## src/rtl/rc522_spi_responder.sv

```systemverilog
// SPI mode-0 slave modelling the RC522 register interface: 64x8 register file,
// FIFODataReg byte FIFO at 0x09, FIFOLevelReg at 0x0A and CommandReg observation.
module rc522_spi_responder #(
  parameter int unsigned FIFO_DEPTH  = 8,
  parameter int unsigned SYNC_STAGES = 2
) (
  input  logic                          clk_system,
  input  logic                          reset_system,
  input  logic                          clk_spi,
  input  logic                          cs_n,
  input  logic                          mosi,
  output logic                          miso,
  input  logic                          fifo_wr,
  input  logic [7:0]                    fifo_wdata,
  output logic [$clog2(FIFO_DEPTH):0]   fifo_level,
  output logic                          cmd_strobe,
  output logic [3:0]                    cmd_code
);

  localparam int unsigned PTR_W = $clog2(FIFO_DEPTH);
  localparam int unsigned LVL_W = PTR_W + 1;
  localparam logic [LVL_W-1:0] LVL_FULL  = LVL_W'(FIFO_DEPTH);
  localparam logic [5:0]       ADDR_CMD  = 6'h01;
  localparam logic [5:0]       ADDR_FIFO = 6'h09;
  localparam logic [5:0]       ADDR_LVL  = 6'h0A;

  typedef enum logic [1:0] {IDLE, ADDR, WDATA, RDATA} state_t;

  state_t state, state_next;

  logic [SYNC_STAGES-1:0] cs_sync, sck_sync, mosi_sync;
  logic cs_s, sck_s, mosi_s, cs_prev, sck_prev;
  logic sck_rise_c, sck_fall_c, cs_fall_c;

  logic [2:0] bit_cnt;
  logic [6:0] shift_in;
  logic [7:0] rx_byte_c;
  logic       byte_done_c;
  logic [5:0] addr_q;
  logic [5:0] load_addr_c;
  logic       write_c, load_c, latch_c;

  logic [7:0] regs [64];
  logic [7:0] fifo_mem [FIFO_DEPTH];
  logic [PTR_W-1:0] wr_ptr, rd_ptr;
  logic spi_push_c, spi_push_ok_c, loc_push_ok_c, pop_ok_c, flush_c, cmd_wr_c;
  logic [7:0] rd_data_c;
  logic [6:0] tx_shift;

  // cs_n chain resets low so a transaction already in progress is ignored until cs_n goes high
  always_ff @(posedge clk_system) begin
    if (reset_system) begin
      cs_sync   <= '0;
      sck_sync  <= '0;
      mosi_sync <= '0;
      cs_prev   <= 1'b0;
      sck_prev  <= 1'b0;
    end else begin
      cs_sync   <= {cs_sync[SYNC_STAGES-2:0], cs_n};
      sck_sync  <= {sck_sync[SYNC_STAGES-2:0], clk_spi};
      mosi_sync <= {mosi_sync[SYNC_STAGES-2:0], mosi};
      cs_prev   <= cs_s;
      sck_prev  <= sck_s;
    end
  end

  assign cs_s        = cs_sync[SYNC_STAGES-1];
  assign sck_s       = sck_sync[SYNC_STAGES-1];
  assign mosi_s      = mosi_sync[SYNC_STAGES-1];
  assign sck_rise_c  = sck_s & ~sck_prev;
  assign sck_fall_c  = ~sck_s & sck_prev;
  assign cs_fall_c   = ~cs_s & cs_prev;
  assign rx_byte_c   = {shift_in, mosi_s};
  assign load_addr_c = rx_byte_c[6:1];
  assign byte_done_c = sck_rise_c && !cs_s && (state != IDLE) && (bit_cnt == 3'd7);

  always_ff @(posedge clk_system) begin
    if (reset_system) state <= IDLE;
    else              state <= state_next;
  end

  always_comb begin
    state_next = state;
    if (state != IDLE && cs_s) begin
      state_next = IDLE;
    end else begin
      case (state)
        IDLE:    if (cs_fall_c) state_next = ADDR;
        ADDR:    if (byte_done_c) state_next = rx_byte_c[7] ? RDATA : WDATA;
        default: state_next = state;
      endcase
    end
  end

  always_comb begin
    write_c = 1'b0;
    load_c  = 1'b0;
    latch_c = 1'b0;
    case (state)
      ADDR: begin
        latch_c = byte_done_c;
        load_c  = byte_done_c && rx_byte_c[7];
      end
      WDATA:   write_c = byte_done_c;
      RDATA:   load_c  = byte_done_c;
      default: ;
    endcase
  end

  // bit counter and MOSI shifter; a partial byte is dropped when cs_n rises
  always_ff @(posedge clk_system) begin
    if (reset_system) begin
      bit_cnt  <= '0;
      shift_in <= '0;
      addr_q   <= '0;
    end else begin
      if (state == IDLE || cs_s) begin
        bit_cnt <= '0;
      end else if (sck_rise_c) begin
        bit_cnt  <= bit_cnt + 3'd1;
        shift_in <= {shift_in[5:0], mosi_s};
      end
      if (latch_c) addr_q <= load_addr_c;
    end
  end

  assign spi_push_c    = write_c && (addr_q == ADDR_FIFO);
  assign flush_c       = write_c && (addr_q == ADDR_LVL) && rx_byte_c[7];
  assign cmd_wr_c      = write_c && (addr_q == ADDR_CMD);
  assign pop_ok_c      = load_c && (load_addr_c == ADDR_FIFO) && (fifo_level != '0);
  assign spi_push_ok_c = spi_push_c && (fifo_level < LVL_FULL);
  assign loc_push_ok_c = fifo_wr && !flush_c &&
                         (((fifo_level + LVL_W'(spi_push_ok_c)) < LVL_FULL) || pop_ok_c);

  always_ff @(posedge clk_system) begin
    if (reset_system) begin
      for (int i = 0; i < 64; i++) regs[i] <= '0;
    end else if (write_c && addr_q != ADDR_FIFO) begin
      regs[addr_q] <= rx_byte_c;
    end
  end

  always_ff @(posedge clk_system) begin
    if (reset_system) begin
      cmd_strobe <= 1'b0;
      cmd_code   <= '0;
    end else begin
      cmd_strobe <= cmd_wr_c;
      if (cmd_wr_c) cmd_code <= rx_byte_c[3:0];
    end
  end

  // SPI push lands first; a same-cycle local push takes the following slot
  always_ff @(posedge clk_system) begin
    if (spi_push_ok_c) fifo_mem[wr_ptr] <= rx_byte_c;
    if (loc_push_ok_c) fifo_mem[wr_ptr + PTR_W'(spi_push_ok_c)] <= fifo_wdata;
  end

  always_ff @(posedge clk_system) begin
    if (reset_system || flush_c) begin
      wr_ptr     <= '0;
      rd_ptr     <= '0;
      fifo_level <= '0;
    end else begin
      wr_ptr     <= wr_ptr + PTR_W'(spi_push_ok_c) + PTR_W'(loc_push_ok_c);
      rd_ptr     <= rd_ptr + PTR_W'(pop_ok_c);
      fifo_level <= fifo_level + LVL_W'(spi_push_ok_c) + LVL_W'(loc_push_ok_c)
                    - LVL_W'(pop_ok_c);
    end
  end

  always_comb begin
    rd_data_c = regs[load_addr_c];
    if (load_addr_c == ADDR_FIFO)     rd_data_c = pop_ok_c ? fifo_mem[rd_ptr] : 8'h00;
    else if (load_addr_c == ADDR_LVL) rd_data_c = 8'(fifo_level);
  end

  // MSB goes out at load; the falling edge that closes a byte (bit_cnt==0) must not shift
  always_ff @(posedge clk_system) begin
    if (reset_system) begin
      miso     <= 1'b0;
      tx_shift <= '0;
    end else if (load_c) begin
      miso     <= rd_data_c[7];
      tx_shift <= rd_data_c[6:0];
    end else if (cs_s || state != RDATA) begin
      miso     <= 1'b0;
      tx_shift <= '0;
    end else if (sck_fall_c && bit_cnt != 3'd0) begin
      miso     <= tx_shift[6];
      tx_shift <= {tx_shift[5:0], 1'b0};
    end
  end

endmodule
```

## config.mk

```make
export PLATFORM = asap7
export DESIGN_NAME = rc522_spi_responder
export DESIGN_NICKNAME = d
export VERILOG_FILES = /design/src/rtl/rc522_spi_responder.sv
export SDC_FILE = /design/constraint.sdc
export NUM_CORES = 1
export LEC_CHECK = 0
export BUFFER_PORTS_ARGS = -buffer_cell BUFx2_ASAP7_75t_R
export CORE_AREA = 3 3 45.9 46.1
export CORNER = TC
export CTS_CLUSTER_DIAMETER = 40
export DETAILED_ROUTE_END_ITERATION = 10
export DIE_AREA = 0 0 48.9 49.1
export PLACE_DENSITY = 0.44
export SLEW_MARGIN = 25
export SYNTH_ARGS = -nofsm -noshare
export SYNTH_HDL_FRONTEND = slang
export SYNTH_SLANG_ARGS = --single-unit
```

## constraint.sdc

```tcl
# times in ps, capacitances in fF
create_clock -name clk_system -period 465 [get_ports clk_system]
set_input_delay 46.5 -clock clk_system [delete_from_list [all_inputs] [get_ports clk_system]]
set_output_delay 46.5 -clock clk_system [all_outputs]
set_load 2 [all_outputs]
```

## asap7_excerpts/config.mk

```make
# From asap7/config.mk (excerpt)
# A value set with ?= is a default, which the design's own settings replace.
export DONT_USE_CELLS          = *x1p*_ASAP7* *xp*_ASAP7*
export DONT_USE_CELLS          += SDF* ICG*
export IO_PLACER_H             ?= M4
export IO_PLACER_V             ?= M5
export PLACE_DENSITY ?= 0.60
export MIN_ROUTING_LAYER       ?= M2
export MIN_CLK_ROUTING_LAYER   ?= M4
export MAX_ROUTING_LAYER       ?= M7
```

## asap7_excerpts/tech.lef

```lef
# From asap7/lef/asap7_tech_1x_201209.lef (excerpt)
LAYER M2
  TYPE ROUTING ;
  DIRECTION HORIZONTAL ;
  WIDTH 0.018 ;
  PITCH 0.045 0.036 ;
END M2
LAYER M3
  TYPE ROUTING ;
  DIRECTION VERTICAL ;
  PITCH 0.036 ;
  WIDTH 0.018 ;
END M3
LAYER M4
  TYPE ROUTING ;
  DIRECTION HORIZONTAL ;
  PITCH 0.048 ;
  WIDTH 0.024 ;
END M4
LAYER M5
  TYPE ROUTING ;
  DIRECTION VERTICAL ;
  PITCH 0.048 ;
  WIDTH 0.024 ;
END M5
LAYER M6
  TYPE ROUTING ;
  DIRECTION HORIZONTAL ;
  PITCH 0.064 ;
  WIDTH 0.032 ;
END M6
LAYER M7
  TYPE ROUTING ;
  DIRECTION VERTICAL ;
  PITCH 0.064 ;
  WIDTH 0.032 ;
  TYPE ROUTING ;
  DIRECTION VERTICAL ;
END M7
# From asap7/lef/asap7sc7p5t_28_R_1x_220121a.lef (excerpt)
SITE asap7sc7p5t
  CLASS CORE ;
  SIZE 0.054 BY 0.270 ;
END asap7sc7p5t
```

## asap7_excerpts/setRC.tcl

```tcl
# From asap7/setRC.tcl (excerpt)
# Resistance in kohm and capacitance in fF, per um of wire. Final timing uses extracted values instead.
set_layer_rc -layer M2 -resistance 4.62311E-02 -capacitance 1.84542E-01
set_layer_rc -layer M3 -resistance 3.63251E-02 -capacitance 1.53955E-01
set_layer_rc -layer M4 -resistance 2.03083E-02 -capacitance 1.89434E-01
set_layer_rc -layer M5 -resistance 1.93005E-02 -capacitance 1.71593E-01
set_layer_rc -layer M6 -resistance 1.18619E-02 -capacitance 1.76146E-01
set_layer_rc -layer M7 -resistance 1.25311E-02 -capacitance 1.47030E-01
set_wire_rc -signal -resistance 3.23151E-02 -capacitance 1.73323E-01
set_wire_rc -clock -resistance 5.13971E-02 -capacitance 1.44549E-01
```

## asap7_excerpts/cells.lib

```liberty
/* An excerpt, not the whole library; the values are those that the flow read. It holds, for a
   selection of cell families, the type with the most instances after synthesis of run 1. Some cells
   of the worst setup path after layout of run 1 are included. Some of that path's arcs have their
   delay table, with only the index points near the path's slews and loads. Of an arc's conditions,
   only those that set its delay on the path are kept. All files have the units and conditions of
   the first. Other cells, attributes and tables are omitted. */
/* asap7/lib/NLDM/asap7sc7p5t_AO_RVT_TT_nldm_211120.lib.gz */
library (asap7sc7p5t_AO_RVT_TT_nldm_211120) {
  delay_model : table_lookup;
  capacitive_load_unit (1,ff);
  leakage_power_unit : "1pW";
  time_unit : "1ps";
  voltage_unit : "1V";
  nom_temperature : 25;
  nom_voltage : 0.7;
  operating_conditions (PVT_0P7V_25C) {
    process : 1;
    temperature : 25;
    voltage : 0.7;
  }
  lu_table_template (delay_template_7x7_x1) {
    variable_1 : input_net_transition;
    variable_2 : total_output_net_capacitance;
  }
  cell (AO33x2_ASAP7_75t_R) {
    area : 0.1458;
    pin (Y) {
      direction : output;
      function : "(A1 * A2 * A3) + (B1 * B2 * B3)";
      timing () {
        related_pin : "A3";
        timing_sense : positive_unate;
        timing_type : combinational;
        when : "(A1 * A2 * B1 * B2 * !B3)";
        cell_fall (delay_template_7x7_x1) {
          index_1 ("10, 20, 40, 80");
          index_2 ("1.44, 2.88");
          values ( \
            "43.3666, 47.6251", \
            "46.0806, 50.3445", \
            "51.2942, 55.5484", \
            "61.386, 65.7282" \
          );
        }
      }
    }
    pin (A1) {
      direction : input;
      capacitance : 0.492687;
    }
    pin (A2) {
      direction : input;
      capacitance : 0.428966;
    }
    pin (A3) {
      direction : input;
      capacitance : 0.462165;
    }
    pin (B1) {
      direction : input;
      capacitance : 0.525446;
    }
    pin (B2) {
      direction : input;
      capacitance : 0.467888;
    }
    pin (B3) {
      direction : input;
      capacitance : 0.489034;
    }
  }
}
/* asap7/lib/NLDM/asap7sc7p5t_INVBUF_RVT_TT_nldm_220122.lib.gz */
library (asap7sc7p5t_INVBUF_RVT_TT_nldm_211120) {
  lu_table_template (delay_template_7x7_x1) {
    variable_1 : input_net_transition;
    variable_2 : total_output_net_capacitance;
  }
  cell (BUFx2_ASAP7_75t_R) {
    area : 0.0729;
    leakage_power () {
      value : 136.426;
    }
    pin (Y) {
      direction : output;
      function : "A";
    }
    pin (A) {
      direction : input;
      capacitance : 0.534279;
    }
  }
  cell (BUFx6f_ASAP7_75t_R) {
    area : 0.1458;
    pin (Y) {
      direction : output;
      function : "A";
      timing () {
        related_pin : "A";
        timing_sense : positive_unate;
        timing_type : combinational;
        cell_fall (delay_template_7x7_x1) {
          index_1 ("20, 40");
          index_2 ("46.08, 92.16");
          values ( \
            "46.7578, 72.028", \
            "53.0502, 78.4474" \
          );
        }
      }
    }
    pin (A) {
      direction : input;
      capacitance : 1.20287;
    }
  }
  cell (INVx1_ASAP7_75t_R) {
    area : 0.04374;
    leakage_power () {
      value : 51.1588;
    }
    pin (Y) {
      direction : output;
      function : "!A";
    }
    pin (A) {
      direction : input;
      capacitance : 0.619928;
    }
  }
}
/* asap7/lib/NLDM/asap7sc7p5t_OA_RVT_TT_nldm_211120.lib.gz */
library (asap7sc7p5t_OA_RVT_TT_nldm_211120) {
  lu_table_template (delay_template_7x7_x1) {
    variable_1 : input_net_transition;
    variable_2 : total_output_net_capacitance;
  }
  cell (OA211x2_ASAP7_75t_R) {
    area : 0.11664;
    pin (Y) {
      direction : output;
      function : "(A1 * B * C) + (A2 * B * C)";
      timing () {
        related_pin : "A2";
        timing_sense : positive_unate;
        timing_type : combinational;
        cell_fall (delay_template_7x7_x1) {
          index_1 ("10, 20, 40, 80, 160, 320");
          index_2 ("1.44, 2.88");
          values ( \
            "32.887, 36.8456", \
            "35.7935, 39.7477", \
            "42.454, 46.3592", \
            "53.2941, 57.3994", \
            "68.507, 72.948", \
            "90.3945, 95.163" \
          );
        }
      }
    }
    pin (A1) {
      direction : input;
      capacitance : 0.488092;
    }
    pin (A2) {
      direction : input;
      capacitance : 0.516908;
    }
    pin (B) {
      direction : input;
      capacitance : 0.393812;
    }
    pin (C) {
      direction : input;
      capacitance : 0.404454;
    }
  }
  cell (OAI21x1_ASAP7_75t_R) {
    area : 0.11664;
    leakage_power () {
      value : 140.085;
    }
    pin (Y) {
      direction : output;
      function : "(!A1 * !A2) + (!B)";
    }
    pin (A1) {
      direction : input;
      capacitance : 1.1124;
    }
    pin (A2) {
      direction : input;
      capacitance : 0.952497;
    }
    pin (B) {
      direction : input;
      capacitance : 1.25069;
    }
  }
}
/* asap7/lib/NLDM/asap7sc7p5t_SEQ_RVT_TT_nldm_220123.lib */
library (asap7sc7p5t_SEQ_RVT_TT_nldm_220123) {
  lu_table_template (delay_template_7x7) {
    variable_1 : input_net_transition;
    variable_2 : total_output_net_capacitance;
  }
  cell (DFFHQNx1_ASAP7_75t_R) {
    area : 0.2916;
    leakage_power () {
      value : 229.737;
    }
    pin (QN) {
      direction : output;
      function : "IQN";
    }
    pin (CLK) {
      direction : input;
      capacitance : 0.474736;
    }
    pin (D) {
      direction : input;
      capacitance : 0.558822;
    }
    ff (IQN,IQNN) {
      clocked_on : "CLK";
      next_state : "!D";
    }
  }
  cell (DFFHQNx3_ASAP7_75t_R) {
    area : 0.32076;
    pin (QN) {
      direction : output;
      function : "IQN";
      timing () {
        related_pin : "CLK";
        timing_sense : non_unate;
        timing_type : rising_edge;
        cell_fall (delay_template_7x7) {
          index_1 ("10, 20");
          index_2 ("1.44, 2.88, 5.76");
          values ( \
            "67.3921, 72.3184, 80.1993", \
            "70.7172, 75.6469, 83.527" \
          );
        }
      }
    }
    pin (CLK) {
      direction : input;
      capacitance : 0.475262;
    }
    pin (D) {
      direction : input;
      capacitance : 0.55868;
    }
    ff (IQN,IQNN) {
      clocked_on : "CLK";
      next_state : "!D";
    }
  }
}
/* asap7/lib/NLDM/asap7sc7p5t_SIMPLE_RVT_TT_nldm_211120.lib.gz */
library (asap7sc7p5t_SIMPLE_RVT_TT_nldm_211120) {
  lu_table_template (delay_template_7x7_x1) {
    variable_1 : input_net_transition;
    variable_2 : total_output_net_capacitance;
  }
  cell (AND3x1_ASAP7_75t_R) {
    area : 0.08748;
    pin (Y) {
      direction : output;
      function : "(A * B * C)";
      timing () {
        related_pin : "C";
        timing_sense : positive_unate;
        timing_type : combinational;
        cell_fall (delay_template_7x7_x1) {
          index_1 ("10, 20, 40");
          index_2 ("1.44, 2.88");
          values ( \
            "19.7513, 24.6789", \
            "23.1757, 28.1149", \
            "28.7748, 33.8401" \
          );
        }
      }
    }
    pin (A) {
      direction : input;
      capacitance : 0.589755;
    }
    pin (B) {
      direction : input;
      capacitance : 0.553015;
    }
    pin (C) {
      direction : input;
      capacitance : 0.55229;
    }
  }
  cell (OR3x1_ASAP7_75t_R) {
    area : 0.08748;
    leakage_power () {
      value : 98.7865;
    }
    pin (Y) {
      direction : output;
      function : "(A) + (B) + (C)";
      timing () {
        related_pin : "B";
        timing_sense : positive_unate;
        timing_type : combinational;
        cell_fall (delay_template_7x7_x1) {
          index_1 ("20, 40");
          index_2 ("0.72, 1.44, 2.88, 5.76");
          values ( \
            "30.9661, 34.5532, 40.4876, 50.7821", \
            "35.4464, 39.0772, 45.0603, 55.3883" \
          );
        }
      }
    }
    pin (A) {
      direction : input;
      capacitance : 0.591509;
    }
    pin (B) {
      direction : input;
      capacitance : 0.553062;
    }
    pin (C) {
      direction : input;
      capacitance : 0.553348;
    }
  }
}
```

# Word level (Yosys, flattened, before mapping)
# Memories as Yosys holds them, arrays and structs flattened. A register that Yosys moved wholly into a read port is not among the register bits.
# Index checks and enable logic that the tools add are counted.
# word_totals
mem_count,2
romBits,0
latchBits,0
wordCells,111
input_bits,14
reg_bits,49
mem_bits_rw,576
# op_classes
multipliers,0
shifts,0
n_bitwise,7
mux,31
reduce_logical,33
n_div,0
add_sub_neg,7
order_cmp,2
eq_ne,13
# mem_list
name,depth,word_bits,rd,rd_clocked_by_memory_dff,write_ports,line_no,rtl
regs,64,8,1,1,64,43,logic [7:0] regs [64];
fifo_mem,8,8,1,1,2,44,logic [7:0] fifo_mem [FIFO_DEPTH];
# op_table
cell,n
$mux W8,4
$eq A6 B4 Y1 const B,4
$mux W7,3
$mux W6,3
$logic_and A1 B1 Y1,16
$mux W1,16
$add A3 B1 Y3,3
$add A4 B1 Y4,2
$lt A4 B4 Y1 const B,2
$reduce_or A8 Y1,1
$eq A6 B1 Y1 const B,1
$ne A2 B2 Y1 const B,3
$ne A6 B4 Y1 const B,1
$reduce_bool A3 Y1,2
$eq A2 B2 Y1 const B,2
$logic_or A1 B1 Y1,4
$mux W2,2
$not A1 Y1,4
$pmux W2 S2,1
$reduce_bool A2 Y1,2
$reduce_bool A4 Y1,1
$reduce_or A2 Y1,2
$sub A4 B1 Y4,1
$add A3 B1 Y3 const B,1
other kinds (9),12

# Longest topological paths before layout
# Gate-level depths: netlist of run 1.
# depth
word_depth,14
depth_mapped,12
depth_no_buf,10

# Least setup slack after synthesis of run 1
# Ideal clock, no wire load.
# synth_path
path_kind,register to register
from,register addr_q[4]
to,memory fifo_mem[3][6]
arrival_ps,446.4
path_slack_ps,11.8
synth_period_minus_slack_ps,453.2
t_required_ps,458.2
stages_incl_launch_ff,13
cell_sequence,DFFHQNx1 -> BUFx6f -> NAND2x2 -> OR5x1 -> OR4x1 -> AO22x2 -> BUFx6f -> AND2x4 -> AND3x1 -> FAx1 -> BUFx2 -> INVx1 -> OA211x2
# synth_lines
element,line_no,rtl
"start, declared",39,logic [5:0] addr_q;
"start signal, assigned",123,if (latch_c) addr_q <= load_addr_c;
"end, declared",44,

# Cells and area after synthesis of run 1, for the excerpt's cell types
# synth_cell_usage
lib_cell,n,area_um2
DFFHQNx1,623,181.667
OR3x1,584,51.088
OAI21x1,492,57.387
BUFx2,296,21.578
INVx1,294,12.860
OA211x2,274,31.959
AND3x1,99,8.661
BUFx6f,11,1.604
AO33x2,3,0.437
types not in the excerpt (39),893,89.011
total,3569,456.252

# Slew, load and delay along the final worst setup path of run 1
# Extracted parasitics: loads include the wires, and delays are computed at the effective capacitance, not at the whole load.
# layout_launch
path_kind,register to register
launch_clk_at_ps,85.3
# layout_path_arcs
lib_cell,pins,edge_in_out,wire_delay_in_ps,in_slew_ps,load_cap_fF,cell_delay_ps,t_out_ps
DFFHQNx3,CLK to QN,rise to fall,0.0,16.1,5.35,80.6,165.9
BUFx6f,A to Y,fall to fall,1.5,40.0,65.63,37.9,205.3
OA211x2,A2 to Y,fall to fall,62.6,203.1,1.44,74.4,342.2
OR3x1,C to Y,fall to fall,0.3,19.9,0.70,31.0,373.5
AND3x1,C to Y,fall to fall,0.1,13.3,2.56,24.4,398.0
OR3x1,B to Y,fall to fall,0.8,21.6,2.18,37.7,436.5
AO33x2,A3 to Y,fall to fall,0.6,23.8,2.23,49.2,486.3
OA211x2,A2 to Y,fall to fall,0.5,18.5,0.63,33.1,520.0
# layout_path_end
arrival_ps,520.1
t_required_ps,543.3
path_slack_ps,23.3

==> results.toml, run 1 <==
[outcome]
run_status = "complete, no violations"

[synthesis]
netlist_area_sq_um = 456
synth_top_area_cell = "DFFHQNx1"
ys_ff_latch = 623
async_flop_share_pct = 0
yosys.area.top_type_share_pct = 39.8
seq_area_frac_synth_pct = 39.8
syn_inst = 3569
synth_area_leaders = "DFFHQNx1 40%, OAI21x1 13%, OR3x1 11%"
post-synth-top-count-cell = "DFFHQNx1"
synth_commonest_cells = "623 x DFFHQNx1, 584 x OR3x1, 492 x OAI21x1"
syn_area_per_cell_sq_um = 0.128
yosysWarnings = 1
synthesis.nets = 3585
synth.distinct_cells = 48
synth_flop_cell = "DFFHQNx1"

[clock_network]
clk_latency_ps = 89
cts_resized = 0
clockBufferDepth = 3
numCtsBuffers = 37
cts_sinks = 623
cts_tree = "done"
root_buffer = "BUFx16f"
clk_pin_slew_ps = 16
htree_levels = 2

[place]
dp_hpwl_microns = 8680
place.port_buffers = 23
gp_congestion = 0.576
post_dp_cell_area_sq_um = 455

[pwr]
powerDensity_nw_per_um2 = 7170
p_leak_uw = 0.480
power.total_uw = 3430
peakVddDrop_mv = 4.41

[floorplan]
die_h_microns = 49.1
dieArea_sq_um = 2400
fp-row-count = 158
num_io_pins = 24
start_util_pct = 24.9
die_w_microns = 48.9
coreArea_sq_um = 1830

[critical_path]
required_ps = 543
cp-end-kind = "flip-flop"
slowest_stage = "DFFHQNx3"
crit_fanout = 72
max_stage_delay_ps = 81
crit_path_start_kind = "flip-flop"
worst-setup-path-type = "flip-flop to flip-flop"
arrival_ps = 520
path_cells = "BUFx6f -> OA211x2 -> OR3x1 -> AND3x1 -> OR3x1 -> AO33x2 -> OA211x2"
cpLargestDelayFamily = "compound AO/OA/AOI/OAI gates"
critPathBufInv = 1

[global_route]
grt_max_degree = 132
gr-total-overflow = 0
grt_util_all_layers_pct = 6.48
grt_pass1_vias = 27639
grt_pass1_wl_microns = 19100

[drt]
avgRoutedWirePerCell_microns = 3.55
wl_m2_microns = 6100
dr_total_vias = 33044
highest_layer = "M5"
wl_microns = 13600
vias_per_cell = 8.60
drc_errors = 0
first_iter_violations = 853
m4WireLength_microns = 866
dr_wl_m3_microns = 6440
first_pass_iters = 4
ant_nets = 0

[cells_and_area]
drive_above_1_share_pct = 21.2
fin_area_sq_um = 478
final_util_pct = 26.1
antenna_cells = 0
final_nets = 3436
syn2layout_area_growth_pct = 4.76

[sta]
rsz0062_at_grt = "false"
fin_crit_sh_pct = 95.0
fin_tns_setup_ps = 0
worst_pin_slew_ps = 229
setup_viol = 0
slew_violations = 0
finalClockSkew_ps = 9.11
fmax_ghz = 2.26
max-slew-margin-rel_pct = 28.4
finalCriticalPeriod_ps = 442
finalHoldViolCount = 0

[hold_path]
hp-class = "primary input to flip-flop"

[flow_run]
maxCapViolCount = 0
==> cell usage in the layout, fill, tap and decap left out, types with 17 or more instances in the layout <==
cell	netlist	final
DFFHQNx1	623	612
OR3x1	584	584
OAI21x1	492	492
INVx1	294	290
NAND2x1	288	288
OA211x2	274	274
AO21x1	102	102
AND3x1	99	99
NOR2x1	82	82
OR2x2	79	79
AND2x2	74	74
BUFx3	9	59
BUFx2	296	47
AO221x1	46	46
OR4x1	39	39
BUFx24	0	38
OA21x2	27	27
BUFx6f	11	22
AOI211x1	20	20
AND4x1	17	17
==> final cells by class <==
class                           instances  area [sq um]
Clock inverter                          4         0.394
Sequential cell                       623           182
Timing Repair Buffer                  130          13.9
Fill cell                            7808          1350
Inverter                              300          13.3
Tap cell                              396          11.5
Clock buffer                           61          19.8
Multi-Input combinational cell       2328           237
==> per-layer routing <==
layer / track usage (%) / vias up
M7: 0 / -
M4: 1.20 / 129
M6: 0 / 0
M1: - / 12125
M5: 0.863 / 0
M2: 16.6 / 19265
M3: 12.7 / 1525
==> power breakdown <==
group	internal [uW]	switching, uW	leakage (uW)
clock	945	599	0.0320
sequential	1660	25.4	0.138
combinational	94.8	100	0.310
total	2700	725	0.480
==> final timing paths <==
kind / slack [ps] / endpoint / startpoint / cells after the start
hold reg to reg: 48 / mosi_sync[1] / mosi_sync[0] / 1
setup reg to reg: 23 / tx_shift[6] / flip-flop / 7
setup / recovery: 23 / tx_shift[6] / flip-flop / 7
hold / removal: 17 / regs[49][5] / reset_system / 3
==> per-stage QoR <==
| stage | std cells | hold WS, ps | setup WS (ps) |
|---|---|---|---|
| floorplan | 3569 | 48.8 | 11.8 |
| global placement | 3757 | 51.3 | 32.1 |
| detailed placement | 3757 | 51.3 | 30.4 |
| CTS | 3839 | 5.04 | 28.9 |
| global route | 3842 | 12.9 | 11.3 |
| finish | 3842 | 17.3 | 23.3 |
==> worst min-delay path, stage by stage <==
cell     delay, ps
BUFx8           24
OR3x1           25
OAI21x1          7
==> cells by family after synthesis <==
group	after synthesis	share of synthesized area [%]
adder cells (fa/ha/maj)	2	0.0895
AO/OA/AOI/OAI	1026	26.3
XOR/XNOR	13	0.467
AND/OR/NAND/NOR	1287	25.1
flip-flops	623	39.8
buffers and inverters	618	8.23
==> sequential cells by signal, indices dropped and copies added, names as in the netlist, named ones only <==
signal,cells
addr_q,6
bit_cnt,3
cmd_code,4
cmd_strobe,1
cs_prev,1
cs_sync,2
fifo_level,4
fifo_mem,64
miso,1
mosi_sync,2
rd_ptr,3
regs,504
sck_prev,1
sck_sync,2
shift_in,7
state,2
tx_shift,7
wr_ptr,3
==> timing repair <==
action | CTS | global route
endpoints found under the setup margin | 0 | 0
setup buffers | 0 | 0
endpoints found under the hold margin | 38 | 0
hold buffers | 17 | 0
Note: power is estimated with default switching activity, not from simulation.
==> run 2: changes to the inputs <==
CORE_AREA = 3 3 30.7 30.9   (was 3 3 45.9 46.1)
DIE_AREA = 0 0 33.7 33.9   (was 0 0 48.9 49.1)
PLACE_DENSITY = 0.8   (was 0.44)
clock period = 500 ps   (was 465 ps; I/O delays follow)
==> run 2 against run 1 <==
Combinational power shrank 9%; cell count shrank 4.6%; clock skew grew 3.4 ps; clock-buffer cell count shrank 4; clock power shrank 22%.
==> results.toml, run 2 (synthesized netlist as in run 1, its figures left out) <==
[outcome]
run_status = "complete, no violations"

[floorplan]
coreArea_sq_um = 761
fp-row-count = 102
die_h_microns = 33.9
die_w_microns = 33.7
start_util_pct = 59.9
dieArea_sq_um = 1140
num_io_pins = 24

[critical_path]
crit_fanout = 17
arrival_ps = 559
cp-end-kind = "flip-flop"
required_ps = 587
slowest_stage = "DFFHQNx1"
crit_path_start_kind = "flip-flop"
worst-setup-path-type = "flip-flop to flip-flop"
max_stage_delay_ps = 87
path_cells = "NAND2x2 -> OR5x1 -> OR4x1 -> AO22x2 -> AND2x4 -> AND3x1 -> FAx1 -> BUFx3 -> INVx1 -> OA211x2"

[clock_network]
numCtsBuffers = 34
cts_resized = 0
root_buffer = "BUFx8"
clockBufferDepth = 3
htree_levels = 2
clk_latency_ps = 100
cts_tree = "done"
cts_sinks = 623
clk_pin_slew_ps = 19

[sta]
fin_crit_sh_pct = 94.4
setup_viol = 0
max-slew-margin-rel_pct = 22.3
finalClockSkew_ps = 12.6
slew_violations = 0
final.setup.worst_slack_ps = 28.1
rsz0062_at_grt = "false"
finalCriticalPeriod_ps = 472
hold_ws_ps = 8.42
fmax_ghz = 2.12
fin_tns_setup_ps = 0
finalHoldViolCount = 0
worst_pin_slew_ps = 249

[drt]
vias_per_cell = 9.10
dr_total_vias = 33343
first_pass_iters = 5
drc_errors = 0
wl_microns = 11100
ant_nets = 0
avgRoutedWirePerCell_microns = 3.04
first_iter_violations = 1157

[pwr]
clockPowerShare_pct = 40.8
peakVddDrop_mv = 3.70
net-switching-power_uw = 641
p_seq_share_pct = 53.2
p_int_uw = 2300
powerDensity_nw_per_um2 = 6320
p_comb_share_pct = 6.0
swShare_pct = 21.8
p_leak_uw = 0.464

[cells_and_area]
fillers = 3638
drive_above_1_share_pct = 20.3
max_flop_register = "regs"
final_nets = 3400
reg_top3 = "regs x504, fifo_mem x64"
syn2layout_area_growth_pct = 2.02
final_cells = 3665
largest_reg_flops = 504
antenna_cells = 0
final_cell_mix = "612 x DFFHQNx1, 584 x OR3x1, 492 x OAI21x1"
final_common_cell = "DFFHQNx1"

[place]
dpl.cell_count = 3588
post-place-ws_ps = 45.3
dp_hpwl_microns = 7280
gp_congestion = 0.626
place.port_buffers = 23

[global_route]
gr-total-overflow = 0
grt_pass1_wl_microns = 16600
grt_max_degree = 124
grt_pass1_vias = 29288
grt_util_all_layers_pct = 11.2

[hold_path]
hp-class = "primary input to flip-flop"

[flow_run]
maxCapViolCount = 0
[run 2: repair_timing]
| item | CTS | global route |
|---|---|---|
| setup buffers | 0 | 0 |
| hold buffers | 14 | 0 |
| hold endpoints to repair | 40 | 0 |
| endpoints found under the setup margin | 0 | 0 |
[run 2: area by class of cell]
cell class | count | area (sq um) | area share (%)
Multi-Input combinational cell | 2328 | 237 | 50.9
Timing Repair Buffer | 97 | 9.51 | 2.04
Inverter | 300 | 13.3 | 2.86
Clock inverter | 4 | 0.321 | 0.0689
Sequential cell | 623 | 182 | 39.1
Tap cell | 256 | 7.46 | 1.60
Clock buffer | 57 | 15.9 | 3.41
[run 2: layer usage]
layer	global-route usage, %	vias to the layer above	wire [microns]
M1	-	12052	-
M2	25.7	18145	3690
M3	23.4	2919	5500
M4	2.82	221	1670
M5	1.96	6	272
M6	0	0	4
M7	0	-	0
[run 2: critical path, delay by kind of cell, from the launching register on]
family                     cells  cell delay, ps
buffers and inverters          2              73
DFF                            1              87
adders and majority gates      1              25
AOI/OAI and AO/OA              2              83
and+or+nand+nor                5             191
[run 2: worst paths after layout]
path	endpoint	cells past startpoint	slack, ps	from
worst min-delay path	mosi_sync[0]	4	8	mosi
worst max-delay path	fifo_mem[3][1]	10	28	addr_q[4]
worst max register to register	fifo_mem[3][1]	10	28	addr_q[4]
worst min register to register	sck_sync[1]	1	43	sck_sync[0]
[run 2: per-stage QoR]
step / instance area, sq um / total power, uW / utilization, %
detailed placement: 448 / 1790 / 58.8
finish: 465 / 2940 / 61.1
global placement: 448 / 1790 / 58.8
floorplan: 456 / 1770 / -
global route: 465 / 2980 / 61.1
CTS: 465 / 2940 / 61.0
[run 2: power by group through the flow]
stage          clock [uW]  combinational, uW  sequential (uW)
4_1_cts              1200                174             1570
3_5_place_dp            0                171             1620
3_3_place_gp            0                168             1620
5_1_grt              1240                183             1560
6_report             1200                177             1570
2_1_floorplan           0                156             1610
==> run 3: changes to the inputs <==
MAX_ROUTING_LAYER = M5   (was not set)
==> run 3 against run 2 <==
Worst setup slack got worse by 0.34 ps; die area unchanged; fmax barely moved; combinational power up 2%; largest power group unchanged; highest routed layer is now M5.
==> results.toml, run 3 (synthesized netlist as in run 1, its figures left out) <==
[outcome]
run_status = "complete, no violations"

[clock_network]
cts_resized = 0
hold_buffers = 15
cts_tree = "done"
htree_levels = 2
cts_sinks = 623
root_buffer = "BUFx8"
clockBufferDepth = 3
numCtsBuffers = 35
clk_pin_slew_ps = 18
post-cts-setup-buffers = 0
clk_latency_ps = 100

[critical_path]
reg2reg_to = "tx_shift[6]"
worst-setup-path-type = "flip-flop to flip-flop"
required_ps = 586
crit_path_start_kind = "flip-flop"
arrival_ps = 559
reg2reg_setup_slack_ps = 28
r2r.worst_path.cells = 8
crit_fanout = 50
cp-end-kind = "flip-flop"

[place]
dp_hpwl_microns = 7230
post_dp_cell_area_sq_um = 447
place.port_buffers = 23
post-place-ws_ps = 43.5
gp_congestion = 0.687

[pwr]
power.total_uw = 2830
peakVddDrop_mv = 3.29
powerDensity_nw_per_um2 = 6080
p_leak_uw = 0.463

[cells_and_area]
final_cell_mix = "612 x DFFHQNx1, 584 x OR3x1, 492 x OAI21x1"
drive_above_1_share_pct = 20.4
largest_reg_flops = 504
fillers = 3602
syn2layout_area_growth_pct = 1.97
final_nets = 3403
fin_area_sq_um = 465
final_common_cell = "DFFHQNx1"
max_flop_register = "regs"
multi_input_area_sq_um = 237
reg_top3 = "regs x504, fifo_mem x64"
seq_area_sq_um = 182
antenna_cells = 0

[sta]
fin_tns_setup_ps = 0
final.setup.worst_slack_ps = 27.8
fin_crit_sh_pct = 94.4
finalClockSkew_ps = 12.4
finalCriticalPeriod_ps = 472
max-slew-margin-rel_pct = 30.9
slew_violations = 0
worst_pin_slew_ps = 221
hold_ws_ps = 4.43
rsz0062_at_grt = "false"
finalHoldViolCount = 0
fmax_ghz = 2.12
setup_viol = 0

[floorplan]
fp-row-count = 102
start_util_pct = 59.9
dieArea_sq_um = 1140
die_w_microns = 33.7
coreArea_sq_um = 761
num_io_pins = 24
die_h_microns = 33.9

[global_route]
grt_pass1_vias = 29081
grt_pass1_wl_microns = 16400
grt_max_degree = 155
grt_util_all_layers_pct = 14.4
gr-total-overflow = 0

[drt]
vias_per_cell = 9.03
first_iter_violations = 1135
drc_errors = 0
avgRoutedWirePerCell_microns = 3.01
wl_microns = 11000
ant_nets = 0
dr_total_vias = 33126
first_pass_iters = 5

[hold_path]
hp-start = "reset_system"
hold_end = "mosi_sync[1]"
holdPathStages = 3
hp-class = "primary input to flip-flop"

[flow_run]
maxCapViolCount = 0
## run 3: power by group
| group | internal, uW | total, uW | switching [uW] | leakage [uW] |
|---|---|---|---|---|
| clock network | 549 | 1080 | 531 | 0.0212 |
| logic | 88.3 | 181 | 92.4 | 0.304 |
| registers | 1540 | 1570 | 23.9 | 0.138 |
| total | 2180 | 2830 | 647 | 0.463 |
## run 3: critical path, cell delays in order, from the launching register on
cell	delay, ps
DFFHQNx3	97
INVx4	52
BUFx10	54
OA211x2	63
OR3x1	33
AND3x1	23
OR3x1	30
AO33x2	38
OA211x2	31
## run 3: worst max-delay path by stage
| stage | startpoint | endpoint | cells past startpoint |
|---|---|---|---|
| 2_1_floorplan | addr_q[4] | fifo_mem[3][6] | 12 |
| 3_3_place_gp | addr_q[4] | fifo_level[2] | 10 |
| 3_5_place_dp | addr_q[4] | fifo_level[2] | 10 |
| 4_1_cts | addr_q[4] | fifo_mem[3][5] | 10 |
| 5_1_grt | addr_q[4] | fifo_mem[3][0] | 10 |
| 6_report | flip-flop | tx_shift[6] | 8 |
## run 3: cell type report
class	instances	area share, %
inverters	300	2.86
repair buffers	99	2.42
clock inverters	9	0.254
flip-flops and latches	623	39.1
clock buffers	54	2.80
multi-input cells	2328	50.9
well taps	256	1.60
## run 3: per-layer routing
layer  global-route usage (%)  vias to the layer above  wire, microns
M1                          -                    12060              -
M2                       25.4                    18003           3640
M3                       22.8                     2836           5430
M4                       3.03                      227           1680
M5                       2.10                        0            294
M6                          -                        0              0
M7                          -                        -              0
## run 3: stage by stage
step	utilization [%]	cells
2_1_floorplan	-	3569
4_1_cts	60.8	3663
3_3_place_gp	58.7	3585
3_5_place_dp	58.7	3585
6_report	61.1	3669
5_1_grt	61.1	3669
